## config.mk

```make
export PLATFORM = ihp-sg13g2
export DESIGN_NAME = timer_counter_flat
export DESIGN_NICKNAME = d
export VERILOG_FILES = /design/src/rtl/timer_counter_if.sv /design/src/rtl/timer_counter.sv /design/src/flat_wrapper.sv
export SDC_FILE = /design/constraint.sdc
export NUM_CORES = 1
export LEC_CHECK = 0
export ABC_AREA = 1
export BUFFER_PORTS_ARGS = -buffer_cell sg13g2_buf_1
export CELL_PAD_IN_SITES_DETAIL_PLACEMENT = 1
export CELL_PAD_IN_SITES_GLOBAL_PLACEMENT = 1
export CORE_MARGIN = 25
export CORE_UTILIZATION = 49
export CTS_BUF_LIST = sg13g2_buf_2 sg13g2_buf_4 sg13g2_buf_8
export DETAILED_ROUTE_END_ITERATION = 16
export PLACE_DENSITY_LB_ADDON = 0.05
export SYNTH_ARGS = -nofsm -noshare
export SYNTH_HDL_FRONTEND = slang
export SYNTH_SLANG_ARGS = --single-unit
```

## constraint.sdc

```tcl
create_clock -name clk -period 1.95 [get_ports clk]
set_input_delay 0.0975 -clock clk [delete_from_list [all_inputs] [get_ports clk]]
set_output_delay 0.0975 -clock clk [all_outputs]
set_load 0.005 [all_outputs]
```

## src/rtl/timer_counter_if.sv

```systemverilog
// Bus-side signal bundle for the memory-mapped down-counting timer.
//
// Signals
//   addr   word select (bus byte address[3:2]): 0 CTRL, 1 PRESET, 2 COUNT, 3 reserved
//   we     write strobe, sampled at the rising clock edge
//   wdata  write data
//   rdata  read data, combinational from addr
//   irq    interrupt request toward CP0 hwint[0]
//
// Modports
//   master  system bridge / CPU side: drives addr, we, wdata
//   slave   timer side: drives rdata and irq
interface timer_counter_if;
    logic [1:0]  addr;
    logic        we;
    logic [31:0] wdata;
    logic [31:0] rdata;
    logic        irq;

    modport master (
        output addr,
        output we,
        output wdata,
        input  rdata,
        input  irq
    );

    modport slave (
        input  addr,
        input  we,
        input  wdata,
        output rdata,
        output irq
    );
endinterface

```

## src/rtl/timer_counter.sv

```systemverilog
// Memory-mapped down-counting timer driving one CP0 hardware interrupt line.
//
// Software programs PRESET and CTRL over the bus; once enabled the timer loads
// PRESET into COUNT, counts down to zero and then raises a pending interrupt.
//   Mode 0 (one-shot):    irq is a level held until software writes CTRL or PRESET;
//                         hardware clears EN when the count expires.
//   Mode 1 (auto-reload): irq is a one-cycle pulse and the counter reloads.
//
// Ports
//   clk    system clock, all state changes on the rising edge
//   clr_n  asynchronous active-low reset
//   bus    timer_counter_if slave modport (addr, we, wdata, rdata, irq)
//
// Register map
//   0 CTRL   [0] EN, [2:1] MODE (01 auto-reload, anything else one-shot), [3] IM
//   1 PRESET read/write reload value
//   2 COUNT  read-only current count
//   3 reserved, reads 0, writes ignored
module timer_counter #(
    parameter int          CNT_WIDTH = 32,
    parameter logic [3:0]  CTRL_RST  = 4'h0
) (
    input  logic            clk,
    input  logic            clr_n,
    timer_counter_if.slave  bus
);

    typedef enum logic [1:0] {
        ST_IDLE,
        ST_LOAD,
        ST_CNT,
        ST_INT
    } state_t;

    state_t                 state;
    logic [3:0]             ctrl;
    logic [CNT_WIDTH-1:0]   preset;
    logic [CNT_WIDTH-1:0]   count;
    logic                   irq_pend;

    logic                   ctrl_wr;
    logic                   preset_wr;
    logic                   ctrl_en;
    logic                   mode_reload;

    assign ctrl_wr     = bus.we && (bus.addr == 2'd0);
    assign preset_wr   = bus.we && (bus.addr == 2'd1);
    assign ctrl_en     = ctrl[0];
    assign mode_reload = (ctrl[2:1] == 2'b01);

    // Interrupt is the pending flag gated by the mask; masking never clears
    // the pending flag itself.
    assign bus.irq = ctrl[3] & irq_pend;

    // Read mux; narrower counters are zero-extended onto the 32-bit bus.
    always_comb begin
        bus.rdata = 32'h0;
        case (bus.addr)
            2'd0:    bus.rdata = {28'h0, ctrl};
            2'd1:    bus.rdata = 32'(preset);
            2'd2:    bus.rdata = 32'(count);
            default: bus.rdata = 32'h0;
        endcase
    end

    // Register file and counting FSM. Statement order matters: the bus write
    // and acknowledge come first so that a later hardware assignment in the
    // same edge wins where intended (irq_pend set beats the acknowledge),
    // while the one-shot EN clear is skipped when software writes CTRL in
    // that same cycle so the written value survives.
    always_ff @(posedge clk or negedge clr_n) begin
        if (!clr_n) begin
            state    <= ST_IDLE;
            ctrl     <= CTRL_RST;
            preset   <= '0;
            count    <= '0;
            irq_pend <= 1'b0;
        end else begin
            if (ctrl_wr) begin
                ctrl <= bus.wdata[3:0];
            end
            if (preset_wr) begin
                preset <= CNT_WIDTH'(bus.wdata);
            end
            if (ctrl_wr || preset_wr) begin
                irq_pend <= 1'b0;
            end

            case (state)
                ST_IDLE: begin
                    if (ctrl_en) begin
                        state <= ST_LOAD;
                    end
                end
                ST_LOAD: begin
                    if (!ctrl_en) begin
                        state <= ST_IDLE;
                    end else begin
                        count <= preset;
                        state <= ST_CNT;
                    end
                end
                ST_CNT: begin
                    if (!ctrl_en) begin
                        state <= ST_IDLE;
                    end else if (count > CNT_WIDTH'(1)) begin
                        count <= count - CNT_WIDTH'(1);
                    end else begin
                        // A preset of 0 lands here too, giving the same
                        // timing as a preset of 1.
                        count    <= '0;
                        irq_pend <= 1'b1;
                        state    <= ST_INT;
                    end
                end
                ST_INT: begin
                    if (mode_reload) begin
                        irq_pend <= 1'b0;
                        state    <= ST_LOAD;
                    end else begin
                        if (!ctrl_wr) begin
                            ctrl[0] <= 1'b0;
                        end
                        state <= ST_IDLE;
                    end
                end
                default: begin
                    state <= ST_IDLE;
                end
            endcase
        end
    end

endmodule
```

## src/flat_wrapper.sv

```systemverilog
// flat-port wrapper written by rule: the top's interface ports become plain ports
module timer_counter_flat 
#(
    parameter int          CNT_WIDTH = 32,
    parameter logic [3:0]  CTRL_RST  = 4'h0
)
  (clk, clr_n, bus_addr, bus_we, bus_wdata, bus_rdata, bus_irq);
  timer_counter_if bus_i ();
  input  logic clk;
  input  logic clr_n;
  input wire logic [$bits(bus_i.addr)-1:0] bus_addr;
  input wire logic [$bits(bus_i.we)-1:0] bus_we;
  input wire logic [$bits(bus_i.wdata)-1:0] bus_wdata;
  output wire logic [$bits(bus_i.rdata)-1:0] bus_rdata;
  output wire logic [$bits(bus_i.irq)-1:0] bus_irq;
  assign bus_i.addr = bus_addr;
  assign bus_i.we = bus_we;
  assign bus_i.wdata = bus_wdata;
  assign bus_rdata = bus_i.rdata;
  assign bus_irq = bus_i.irq;
  timer_counter #(.CNT_WIDTH(CNT_WIDTH), .CTRL_RST(CTRL_RST)) u_core (.clk(clk), .clr_n(clr_n), .bus(bus_i));
endmodule
```

Word level (Yosys, flattened, before mapping)
Cells that the tools add are included.

word-level totals
  output and inout bits = 33
  register bits = 71
  word-level logic and storage cells = 47
  bits of input ports = 37

cells by class
  eq/ne operators = 10
  reduce and logical (&&, ||, !) cells = 8
  bitwise gates (word level) = 1
  muxes and demuxes = 20
  add/subtract/negate cells = 1
  $lt $le $gt $ge = 1

operators by type and width
  cell                                                                               number
  32-bit two-way mux                                                                 3
  32-bit one-hot mux with 3 select lines                                             1
  32-bit one-hot mux with 2 select lines                                             1
  32-bit by 1-bit greater-than comparator with 1-bit output (second input constant)  1
  32-bit by 1-bit subtractor with 32-bit output (second input constant)              1
  1-bit two-way mux                                                                  9
  2-bit two-way mux                                                                  4
  2-bit one-hot mux with 4 select lines                                              1
  2-bit by 1-bit equality test with 1-bit output (second input constant)             3
  2-bit equality test (second input constant)                                        3
  2-bit by 1-bit != test with 1-bit output (second input constant)                   3
  2-bit zero test                                                                    2
  3-bit != test (second input constant)                                              1
  3-bit AND reduction                                                                1
  1-bit logical AND                                                                  2
  1-bit one-hot mux with 2 select lines                                              1
  2-bit AND reduction                                                                1
  2-bit nonzero test                                                                 1
  1-bit AND                                                                          1
  1-bit logical OR                                                                   1

Longest topological paths before layout
Gate-level depths: netlist of run 1.

  word-level depth = 7
  depth in mapped cells = 11
  depth with buffers taken out = 10

Least setup slack after synthesis of run 1
OpenSTA, ideal clock, no wires.

  kind = reg-to-reg
  from = reg u_core.count[1]
  to = reg u_core.count[28]
  setup slack = 668 ps
  arrival = 1161 ps
  path buffers = 0
  library setup time = 121 ps
  clock period less this slack = 1282 ps
  stages on the path, launching flop included = 10
  data required time = 1829 ps
  cell sequence = dfrbpq_1 -> nor2_2 -> nand2_2 -> nor2_2 -> nand3_1 -> nor3_2 -> nand3_1 -> o21ai_1 -> nand2_2 -> a21oi_2

on the way
  longest elaborated chain between the ends = 4
  elaborated cells on any way between the ends = 5
  classes of those cells = add/sub: 1; order compare: 1; mux: 3

ends and longest elaborated chain
  element                                                                                                                            RTL line                                    text
  start, declared                                                                                                                    timer_counter.sv:38                         logic [CNT_WIDTH-1:0] count;
  start signal, assigned                                                                                                             timer_counter.sv:99                         count <= preset;
  start signal, assigned                                                                                                             timer_counter.sv:107                        count <= count - CNT_WIDTH'(1);
  32-bit by 1-bit subtractor with 32-bit output / 32-bit by 1-bit greater-than comparator with 1-bit output (equally long branches)  timer_counter.sv:107, timer_counter.sv:106
  32-bit two-way mux (*)                                                                                                             timer_counter.sv:106                        end else if (count > CNT_WIDTH'(1)) begin
  32-bit two-way mux (*)                                                                                                             timer_counter.sv:104                        if (!ctrl_en) begin
  32-bit one-hot mux with 2 select lines (*)                                                                                         timer_counter.sv:89                         case (state)

Every way passes the cells marked *; elsewhere a longest branch is shown, timed or not. The select of a mux whose other input is x is not followed.
A chain may end at the register's enable or synchronous reset.

Worst setup path in the final report of run 1
  from = reg u_core.count[1]
  to = reg u_core.count[30]

The elaborated chain is that of the path after synthesis.

==> results.ini, run 1 <==
[setup_path]
worstRegToRegCells = 10
criticalPathCategory = flop to flop
worstPathArrival_ns = 1.82
regToRegSetupSlack_ns = 0.34
cp_max_fo = 7
crit_path_start_kind = flop
cp.required_ns = 2.16
end_kind = flop
cp-endpoint = u_core.count[30]$_DFFE_PN0P_
cp-startpoint = u_core.count[1]$_DFFE_PN0P_
regToRegStartpoint = u_core.count[1]$_DFFE_PN0P_
reg2reg_to = u_core.count[30]$_DFFE_PN0P_

[layout]
nNetsFinal = 657
final_cell_mix = buf_1, nand2_1, dfrbpq_1
regArea_um2 = 3480
drive_gt1_frac = 0.0542
fillers = 983
diodes = 0
area_delta_synth_final_pct = 22.4
stdcell_area_um2 = 8730
multiInputGateArea_um2 = 3140
final_common_cell = buf_1

[clock_tree]
cts_buffers = 17
path_clk_slew_ns = 0.04
cts_tree = built
worstSkewPairLatency_ns = 0.33
ctsLongestPathBuffers = 2
root_buffer = buf_4
htree_num_levels = 4
post-cts-setup-buffers = 0
cts_sinks = 71

[floorplanning]
start_util = 0.507
die_w_um = 171
dieArea_um2 = 29100
die_h_um = 171
num_rows = 31
ioPinCount = 70
core_um2 = 14100
well_tap_count = 0

[synthesis]
synth_nets = 516
avgSynthCellArea_um2 = 14.9
yosysWarnings = 1
synth-seq-cells = 71
synth_seq_area_share = 0.488
mappedNetlistArea_um2 = 7130
synth_cell_types = 24
netlist_instances = 479

[global_routing]
grt_usage = 0.0816
grt.overflow.total = 0
grt_pass1_vias = 4099
antenna_found_initial = 0
grt_max_degree = 17
grt_pass1_wl_um = 27400

[timing]
fin_skew_ns = 0.00606
min_period_ns = 1.61
hold_viol_final = 0
fin_setup_tns_ns = 0
worst_slack_ns = 0.335
setup_violations = 0
finalMaxSlewViolations = 0
tightest_slew_ns = 0.334
period_share = 0.828
drv_fanout = 1
clock.fmax_mhz = 619
maxSlewHeadroom = 0.867
rsz0062_at_grt = false

[drt]
drcViolationCount = 0
dr.pass1.iters = 4
vias = 3769
antenna_violating_nets_post_route = 0
wl_metal2_um = 9070
wl_metal3_um = 7490
drt_iter0_markers = 231
dr_wl_metal4_um = 304
wl_per_cell_um = 26.9
viasPerCell = 6.01
wirelength_um = 16900

[power]
leakage_nw = 318
vdd_drop_max_mv = 10.6
powerDensity_nw_per_um2 = 578

[status]
violations = fanout limit
outcome = finished, violations left

[placed_design]
hpwl_um = 12800
io_buffer_count = 69
place_ws_ns = 0.337
placedInstanceArea_um2 = 7770
place_congestion = 0.504

[hold_path]
hold_class = input port to async pin

[flow_run]
cap_violations = 0

[what timing repair did]
item / in CTS / in global routing
hold endpoints to repair: 36 / 0
gates resized for setup: 0 / 0
hold buffers: 32 / 0
[final cells by class]
type / count / share of cell area
clock buffer: 17 / 0.0449
inverter: 55 / 0.0343
timing repair buffer: 145 / 0.157
sequential: 71 / 0.398
clock inverter: 9 / 0.00561
multi-input combinational: 330 / 0.359
[report_power, final]
group          switching [mW]  internal, mW
registers               0.238          2.59
logic                   0.697         0.456
clock network           0.431         0.632
total                    1.37          3.68
[synthesized netlist by cell type]
cell type      count  area share
o21ai_1           55       0.070
dfrbpq_1          71        0.49
inv_1             55       0.042
dlygate4sd2_1      1      0.0020
nand3_1           22       0.028
nor4_1             3      0.0046
nor2_2             2      0.0031
a21oi_2            4      0.0081
mux2_1            28       0.071
xnor2_1            6       0.012
buf_8              2      0.0066
buf_2              1      0.0013
nand2_1           94       0.096
buf_4              1      0.0020
a22oi_1           23       0.035
nor2_1            34       0.035
nand3b_1           1      0.0018
nor2b_1            2      0.0025
nor3_2             1      0.0023
nand2_2            2      0.0031
nand4_1            1      0.0015
a21oi_1           46       0.059
nor3_1             6      0.0076
buf_1             18       0.018
[worst min path at each step]
stage | from | to | slack (ns) | cells past startpoint
2_1_floorplan | clr_n | u_core.count[0]$_DFFE_PN0P_ | 0.19 | 0
3_3_place_gp | bus_wdata[23] | u_core.preset[23]$_DFFE_PN0P_ | 0.29 | 2
3_5_place_dp | bus_wdata[16] | u_core.preset[16]$_DFFE_PN0P_ | 0.29 | 2
4_1_cts | clr_n | u_core.preset[26]$_DFFE_PN0P_ | 0.05 | 1
5_1_grt | clr_n | u_core.preset[26]$_DFFE_PN0P_ | 0.04 | 1
6_report | clr_n | u_core.preset[27]$_DFFE_PN0P_ | 0.06 | 1
[registers in the layout (all words and copies together), names as in the netlist]
register and count:
u_core.state 2, u_core.preset 32, u_core.ctrl 4, u_core.irq_pend 1, u_core.count 32
[through the flow]
| step | total power [mW] | cells | utilization | hold WS [ns] |
|---|---|---|---|---|
| after floorplan | 3.55 | 479 | - | 0.195 |
| after global placement | 3.89 | 569 | 0.552 | 0.287 |
| after detailed placement | 3.95 | 569 | 0.552 | 0.290 |
| after CTS | 5.06 | 627 | 0.621 | 0.0472 |
| after global routing | 5.33 | 627 | 0.621 | 0.0367 |
| final | 5.04 | 627 | 0.621 | 0.0598 |
[critical path: stages, from the launching register on]
cell,delay (ns)
dfrbpq_1,0.21
nor2_2,0.10
nand2_2,0.08
nor2_2,0.15
nand4_1,0.15
buf_1,0.15
nor3_1,0.24
nand2_1,0.18
nand2_1,0.07
nand3_1,0.08
a21oi_1,0.08
[cell families (layout without fill, tap and decap cells)]
family	count (synthesis)	after routing	synth area share
and+or+nand+nor	168	168	0.185
AOI/OAI and AO/OA	128	128	0.172
buffers and inverters	78	226	0.0723
DFF	71	71	0.488
muxes	28	28	0.0713
xor gates and xnor gates	6	6	0.0122
[layer usage]
layer   track usage  share of wire  vias to the layer above
Metal1            -              -                     1952
Metal5            0              0                        -
Metal2        0.206           0.54                     1756
Metal4            0          0.018                        0
Metal3        0.129           0.44                       61
Note: power is estimated with default switching activity, not from simulation.
==> inputs of run 2 (changes only) <==
--- a/config.mk
+++ b/config.mk
@@ -10,7 +10,7 @@
 export CELL_PAD_IN_SITES_DETAIL_PLACEMENT = 1
 export CELL_PAD_IN_SITES_GLOBAL_PLACEMENT = 1
 export CORE_MARGIN = 25
-export CORE_UTILIZATION = 49
+export CORE_UTILIZATION = 45
 export CTS_BUF_LIST = sg13g2_buf_2 sg13g2_buf_4 sg13g2_buf_8
 export DETAILED_ROUTE_END_ITERATION = 16
 export PLACE_DENSITY_LB_ADDON = 0.05
==> constraint.sdc (replaced) <==
create_clock -name clk -period 1.5 [get_ports clk]
set_input_delay 0.075 -clock clk [delete_from_list [all_inputs] [get_ports clk]]
set_output_delay 0.075 -clock clk [all_outputs]
set_load 0.005 [all_outputs]
==> run 2 against run 1 <==
The flow still finishes with violations (fanout limit). Largest power group unchanged. Setup slack got worse by 0.22 ns. Clock power increased by 30%. Final cell count increased by 3.5%. Critical path type unchanged.
==> results.ini, run 2 (synthesis results as in run 1) <==
[status]
outcome = finished, violations left
violations = fanout limit

[floorplanning]
dieArea_um2 = 30900
well_tap_count = 0
core_um2 = 15200
ioPinCount = 70
start_util = 0.471
die_h_um = 176
die_w_um = 176
num_rows = 32

[drt]
wirelength_um = 17500
wl_per_cell_um = 26.9
dr.pass1.iters = 4
drt_iter0_markers = 161
drcViolationCount = 0
wl_metal3_um = 7680
viasPerCell = 5.97
wl_metal2_um = 9490
dr_wl_metal4_um = 288
vias = 3876
antenna_violating_nets_post_route = 0

[setup_path]
end_kind = flop
path_delay_family = simple AND/OR/NAND/NOR gates
worstPathArrival_ns = 1.59
regToRegStartpoint = u_core.count[0]$_DFFE_PN0P_
crit_top_cell = nor2_2
regToRegSetupSlack_ns = 0.12
criticalPathCategory = flop to flop
cp_max_fo = 4
cp.required_ns = 1.71
slowest_stage = nor3_1
critPathMaxStageDelay_ns = 0.22
reg2reg_to = u_core.count[21]$_DFFE_PN0P_
crit_path_start_kind = flop
path_cells = nor2_2 -> nand2_2 -> nor2_2 -> nand4_1 -> buf_2 -> nor3_1 -> xnor2_1 -> nand2_1 -> a22oi_1
path_buf_inv = 1
worstRegToRegCells = 9

[layout]
biggestRegsByFlops = u_core.count x32, u_core.preset x32, u_core.ctrl x4
drive_gt1_frac = 0.0801
diodes = 0
area_delta_synth_final_pct = 26.0
final_cell_mix = buf_1, nand2_1, dfrbpq_1
nNetsFinal = 679
stdcell_area_um2 = 8980
final_common_cell = buf_1

[clock_tree]
ctsLongestPathBuffers = 2
root_buffer = buf_4
cts_sinks = 71
htree_num_levels = 4
worstSkewPairLatency_ns = 0.34
cts_buffers = 17
path_clk_slew_ns = 0.03
cts_tree = built

[timing]
rsz0062_at_grt = true
maxSlewHeadroom = 0.894
setup_violations = 0
period_share = 0.921
clock.fmax_mhz = 724
hold_viol_final = 0
tightest_slew_ns = 0.266
worst_slack_ns = 0.118
drv_fanout = 1
min_period_ns = 1.38
whs_ns = 0.0371
fin_skew_ns = 0.00647
finalMaxSlewViolations = 0

[hold_path]
hp-start = bus_addr[1]
min_to = u_core.irq_pend$_DFF_PN0_
worstHoldPathCells = 3
hold_class = input port to flop

[global_routing]
grt_usage = 0.0777
grt.overflow.total = 0
grt_pass1_vias = 4158
grt_pass1_wl_um = 27800
grt_max_degree = 17
antenna_found_initial = 0

[power]
leakage_nw = 373
powerDensity_nw_per_um2 = 740
power_mw = 6.65
vdd_drop_max_mv = 14.1

[flow_run]
cap_violations = 0

[placed_design]
io_buffer_count = 69
place_ws_ns = 0.0309
hpwl_um = 13400
placedInstanceArea_um2 = 7930
place_congestion = 0.505

## run 2: layout make-up
class / instances / area [um2]
timing repair buffer: 167 / 1600
fill: 1065 / 6170
inverter: 55 / 303
sequential: 71 / 3480
clock inverter: 9 / 49.0
multi-input combinational: 330 / 3160
clock buffer: 17 / 392
## run 2: worst min-delay path: stages
cell and delay [ns]:
buf_1 0.08, o21ai_1 0.11, a21oi_1 0.06
## run 2: worst max path at each step
stage / startpoint / endpoint / cells after the start
after floorplan: u_core.count[1]$_DFFE_PN0P_ / u_core.count[28]$_DFFE_PN0P_ / 9
after global placement: u_core.count[22]$_DFFE_PN0P_ / u_core.count[17]$_DFFE_PN0P_ / 10
after detailed placement: u_core.count[12]$_DFFE_PN0P_ / u_core.count[17]$_DFFE_PN0P_ / 10
after CTS: u_core.count[17]$_DFFE_PN0P_ / u_core.count[17]$_DFFE_PN0P_ / 9
after global routing: u_core.count[22]$_DFFE_PN0P_ / u_core.count[17]$_DFFE_PN0P_ / 10
final: u_core.count[0]$_DFFE_PN0P_ / u_core.count[21]$_DFFE_PN0P_ / 9
## run 2: metal layers
layer   vias up  share of wire  GRT usage
Metal1     1995              -          -
Metal2     1821           0.54      0.199
Metal3       58           0.44      0.120
Metal4        2          0.016   0.000863
Metal5        -        0.00017          0
## run 2: timing repair
item                                    in CTS  in global routing
hold endpoints to repair                    36                  0
hold buffers                                32                  0
setup buffers                                0                  3
endpoints found under the setup margin       0                 31
resized for setup                            0                 11
## run 2: per-stage QoR
stage | setup TNS [ns] | utilization | cells
2_1_floorplan | 0 | - | 479
4_1_cts | 0 | 0.587 | 646
6_report | 0 | 0.593 | 649
5_1_grt | -0.0203 | 0.593 | 649
3_3_place_gp | 0 | 0.524 | 588
3_5_place_dp | 0 | 0.524 | 588
## run 2: power by group
| group | internal (mW) | switching [mW] |
|---|---|---|
| clock | 0.822 | 0.558 |
| combinational | 0.659 | 0.937 |
| sequential | 3.37 | 0.309 |
==> inputs of run 3 (changes only) <==
--- a/config.mk
+++ b/config.mk
@@ -5,12 +5,12 @@
 export SDC_FILE = /design/constraint.sdc
 export NUM_CORES = 1
 export LEC_CHECK = 0
-export ABC_AREA = 1
 export BUFFER_PORTS_ARGS = -buffer_cell sg13g2_buf_1
 export CELL_PAD_IN_SITES_DETAIL_PLACEMENT = 1
 export CELL_PAD_IN_SITES_GLOBAL_PLACEMENT = 1
+export CORE_ASPECT_RATIO = 0.75
 export CORE_MARGIN = 25
-export CORE_UTILIZATION = 45
+export CORE_UTILIZATION = 47
 export CTS_BUF_LIST = sg13g2_buf_2 sg13g2_buf_4 sg13g2_buf_8
 export DETAILED_ROUTE_END_ITERATION = 16
 export PLACE_DENSITY_LB_ADDON = 0.05
==> run 3 against run 2 <==
The flow still finishes with violations (fanout limit). Via count is 2.7% lower. Design area decreased by 3.9%. Area after synthesis up 3.0%. Utilization down 2.5 points. Critical path depth shrank 2. Clock power about the same. First-iteration DRC count up 48%. Setup slack worse by 0.077 ns. Routed wire length rose by 0.73%. Synthesized cell count fell by 6.7%. Largest cell class unchanged.
==> results.ini, run 3 <==
[power]
power_mw = 7.14
powerDensity_nw_per_um2 = 827
vdd_drop_max_mv = 13.5
leakage_nw = 401

[global_routing]
grt_usage = 0.0793
grt_max_degree = 17
grt_pass1_vias = 4109
grt_pass1_wl_um = 27400
metal3_usage = 0.145
use_metal4 = 0
grt.overflow.total = 0
grt.metal2_usage = 0.175
antenna_found_initial = 0
grt.busiest_layer = Metal2

[synthesis]
synth_nets = 484
synth_top_cells_by_count = dfrbpq_1, o21ai_1, a22oi_1, inv_1, mux2_1
synth_seq_area_share = 0.474
synth_compound_area_frac = 0.168
muxShareOfSynthArea = 0.0939
avgSynthCellArea_um2 = 16.4
mappedNetlistArea_um2 = 7350
synth_ff_type = dfrbpq_1
synthDominantCellAreaShare = 0.474
synth_most_common_cell = dfrbpq_1
synth_xor_area_frac = 0.00198
synth_cell_types = 29
yosys.area_share.simple = 0.176
synth-seq-cells = 71
yosysWarnings = 1
synth_comb_area_leader = simple AND/OR/NAND/NOR gates
netlist_instances = 447
yosysTopAreaCell = dfrbpq_1
ys_top_cells_by_area = dfrbpq_1, mux2_1, a22oi_1

[layout]
diodes = 0
stdcell_area_um2 = 8630
final_core_util = 0.568
drive_gt1_frac = 0.0988
final_cell_mix = buf_1, dfrbpq_1, o21ai_1
area_delta_synth_final_pct = 17.5
biggestRegsByFlops = u_core.count x32, u_core.preset x32, u_core.ctrl x4
nNetsFinal = 617
final_common_cell = buf_1

[clock_tree]
ctsLongestPathBuffers = 2
cts_tree = built
cts_buffers = 17
cts_sinks = 71
path_clk_slew_ns = 0.03
root_buffer = buf_8
htree_num_levels = 4
cts_hold_buf = 0
worstSkewPairLatency_ns = 0.23

[drt]
viasPerCell = 6.43
wirelength_um = 17600
dr.pass1.iters = 5
drcViolationCount = 0
vias = 3772
antenna_violating_nets_post_route = 0
drt_iter0_markers = 239
wl_per_cell_um = 30.0

[floorplanning]
dieArea_um2 = 30800
die_w_um = 194
well_tap_count = 0
num_rows = 28
die_h_um = 158
core_um2 = 15200
start_util = 0.484
ioPinCount = 70

[timing]
fin_setup_tns_ns = 0
fin_skew_ns = 0.00398
drv_fanout = 1
finalMaxSlewViolations = 0
clock.fmax_mhz = 686
min_period_ns = 1.46
tightest_slew_ns = 0.332
hold_viol_final = 0
maxSlewHeadroom = 0.867
setup_violations = 0
rsz0062_at_grt = true
whs_ns = 0.0189
period_share = 0.972

[setup_path]
cp.required_ns = 1.62
criticalPathCategory = flop to flop
end_kind = flop
worstPathArrival_ns = 1.57
cp_max_fo = 6
crit_path_start_kind = flop

[placed_design]
io_buffer_count = 69
place_congestion = 0.507
placedInstanceArea_um2 = 8060
hpwl_um = 13900

[flow_run]
cap_violations = 0

[status]
outcome = finished, violations left
violations = fanout limit

[hold_path]
hold_class = input port to flop

run 3: cell count changes in the layout (fill, tap and decap cells not counted), moves of 13 or more:
cell / before / now
dlygate4sd3_1: 32 / 0
a21oi_1: 46 / 10
nand2_1: 93 / 19
nor3_1: 5 / 28
inv_1: 62 / 49
buf_1: 116 / 134
a22oi_1: 23 / 51
run 3: metal layers:
layer   vias up  wire length (um)
Metal5        -                 9
Metal1     1926                 -
Metal4        2               306
Metal3       58              9040
Metal2     1786              8230
run 3: layout make-up:
cell class,instances,area (um2)
multi-input combinational,295,3250
inverter,40,218
clock buffer,17,401
timing repair buffer,155,1230
fill,1035,6560
clock inverter,9,49.0
sequential,71,3480
run 3: critical path, cell delays in order (launching register included):
cell	delay, ns
dfrbpq_2	0.19
nor4_2	0.20
nand3_1	0.15
nor4_2	0.26
buf_2	0.18
nand2b_1	0.14
o21ai_1	0.09
a21o_1	0.12
run 3: path summary, 6_finish.rpt:
path                       cells past startpoint                           from                             to  slack, ns
setup / recovery                               7   u_core.count[15]$_DFFE_PN0P_   u_core.count[17]$_DFFE_PN0P_       0.04
hold / removal                                 3                   bus_wdata[0]       u_core.ctrl[0]$_DFF_PN0_       0.02
setup reg to reg                               7   u_core.count[15]$_DFFE_PN0P_   u_core.count[17]$_DFFE_PN0P_       0.04
hold reg to reg                                2  u_core.preset[27]$_DFFE_PN0P_   u_core.count[27]$_DFFE_PN0P_       0.32
max in group asynchronous                      3                          clr_n   u_core.count[10]$_DFFE_PN0P_       0.91
min in group asynchronous                      1                          clr_n  u_core.preset[26]$_DFFE_PN0P_       0.12
run 3: cells by family (layout without fill, tap and decap cells):
family / Yosys count / count (layout)
AND/OR/NAND/NOR: 134 / 134
AO/OA/AOI/OAI: 122 / 122
buffers and inverters: 81 / 221
flip-flops: 71 / 71
multiplexers: 38 / 38
XOR/XNOR: 1 / 1
run 3: timing repair:
| action | 4_1_cts | 5_1_grt |
|---|---|---|
| endpoints found under the setup margin | 0 | 31 |
| resized for setup | 0 | 14 |
| setup buffers | 0 | 9 |
run 3: stage by stage:
stage                     std cells  setup slack, ns
after detailed placement        552           0.0559
after global placement          552            0.104
after global routing            587          -0.0424
after CTS                       578           0.0421
after floorplan                 447            0.213
final                           587           0.0414
run 3: power breakdown:
group	internal (mW)	total (mW)	switching [mW]
sequential	3.33	3.68	0.350
clock	0.842	1.40	0.555
combinational	0.848	2.06	1.22
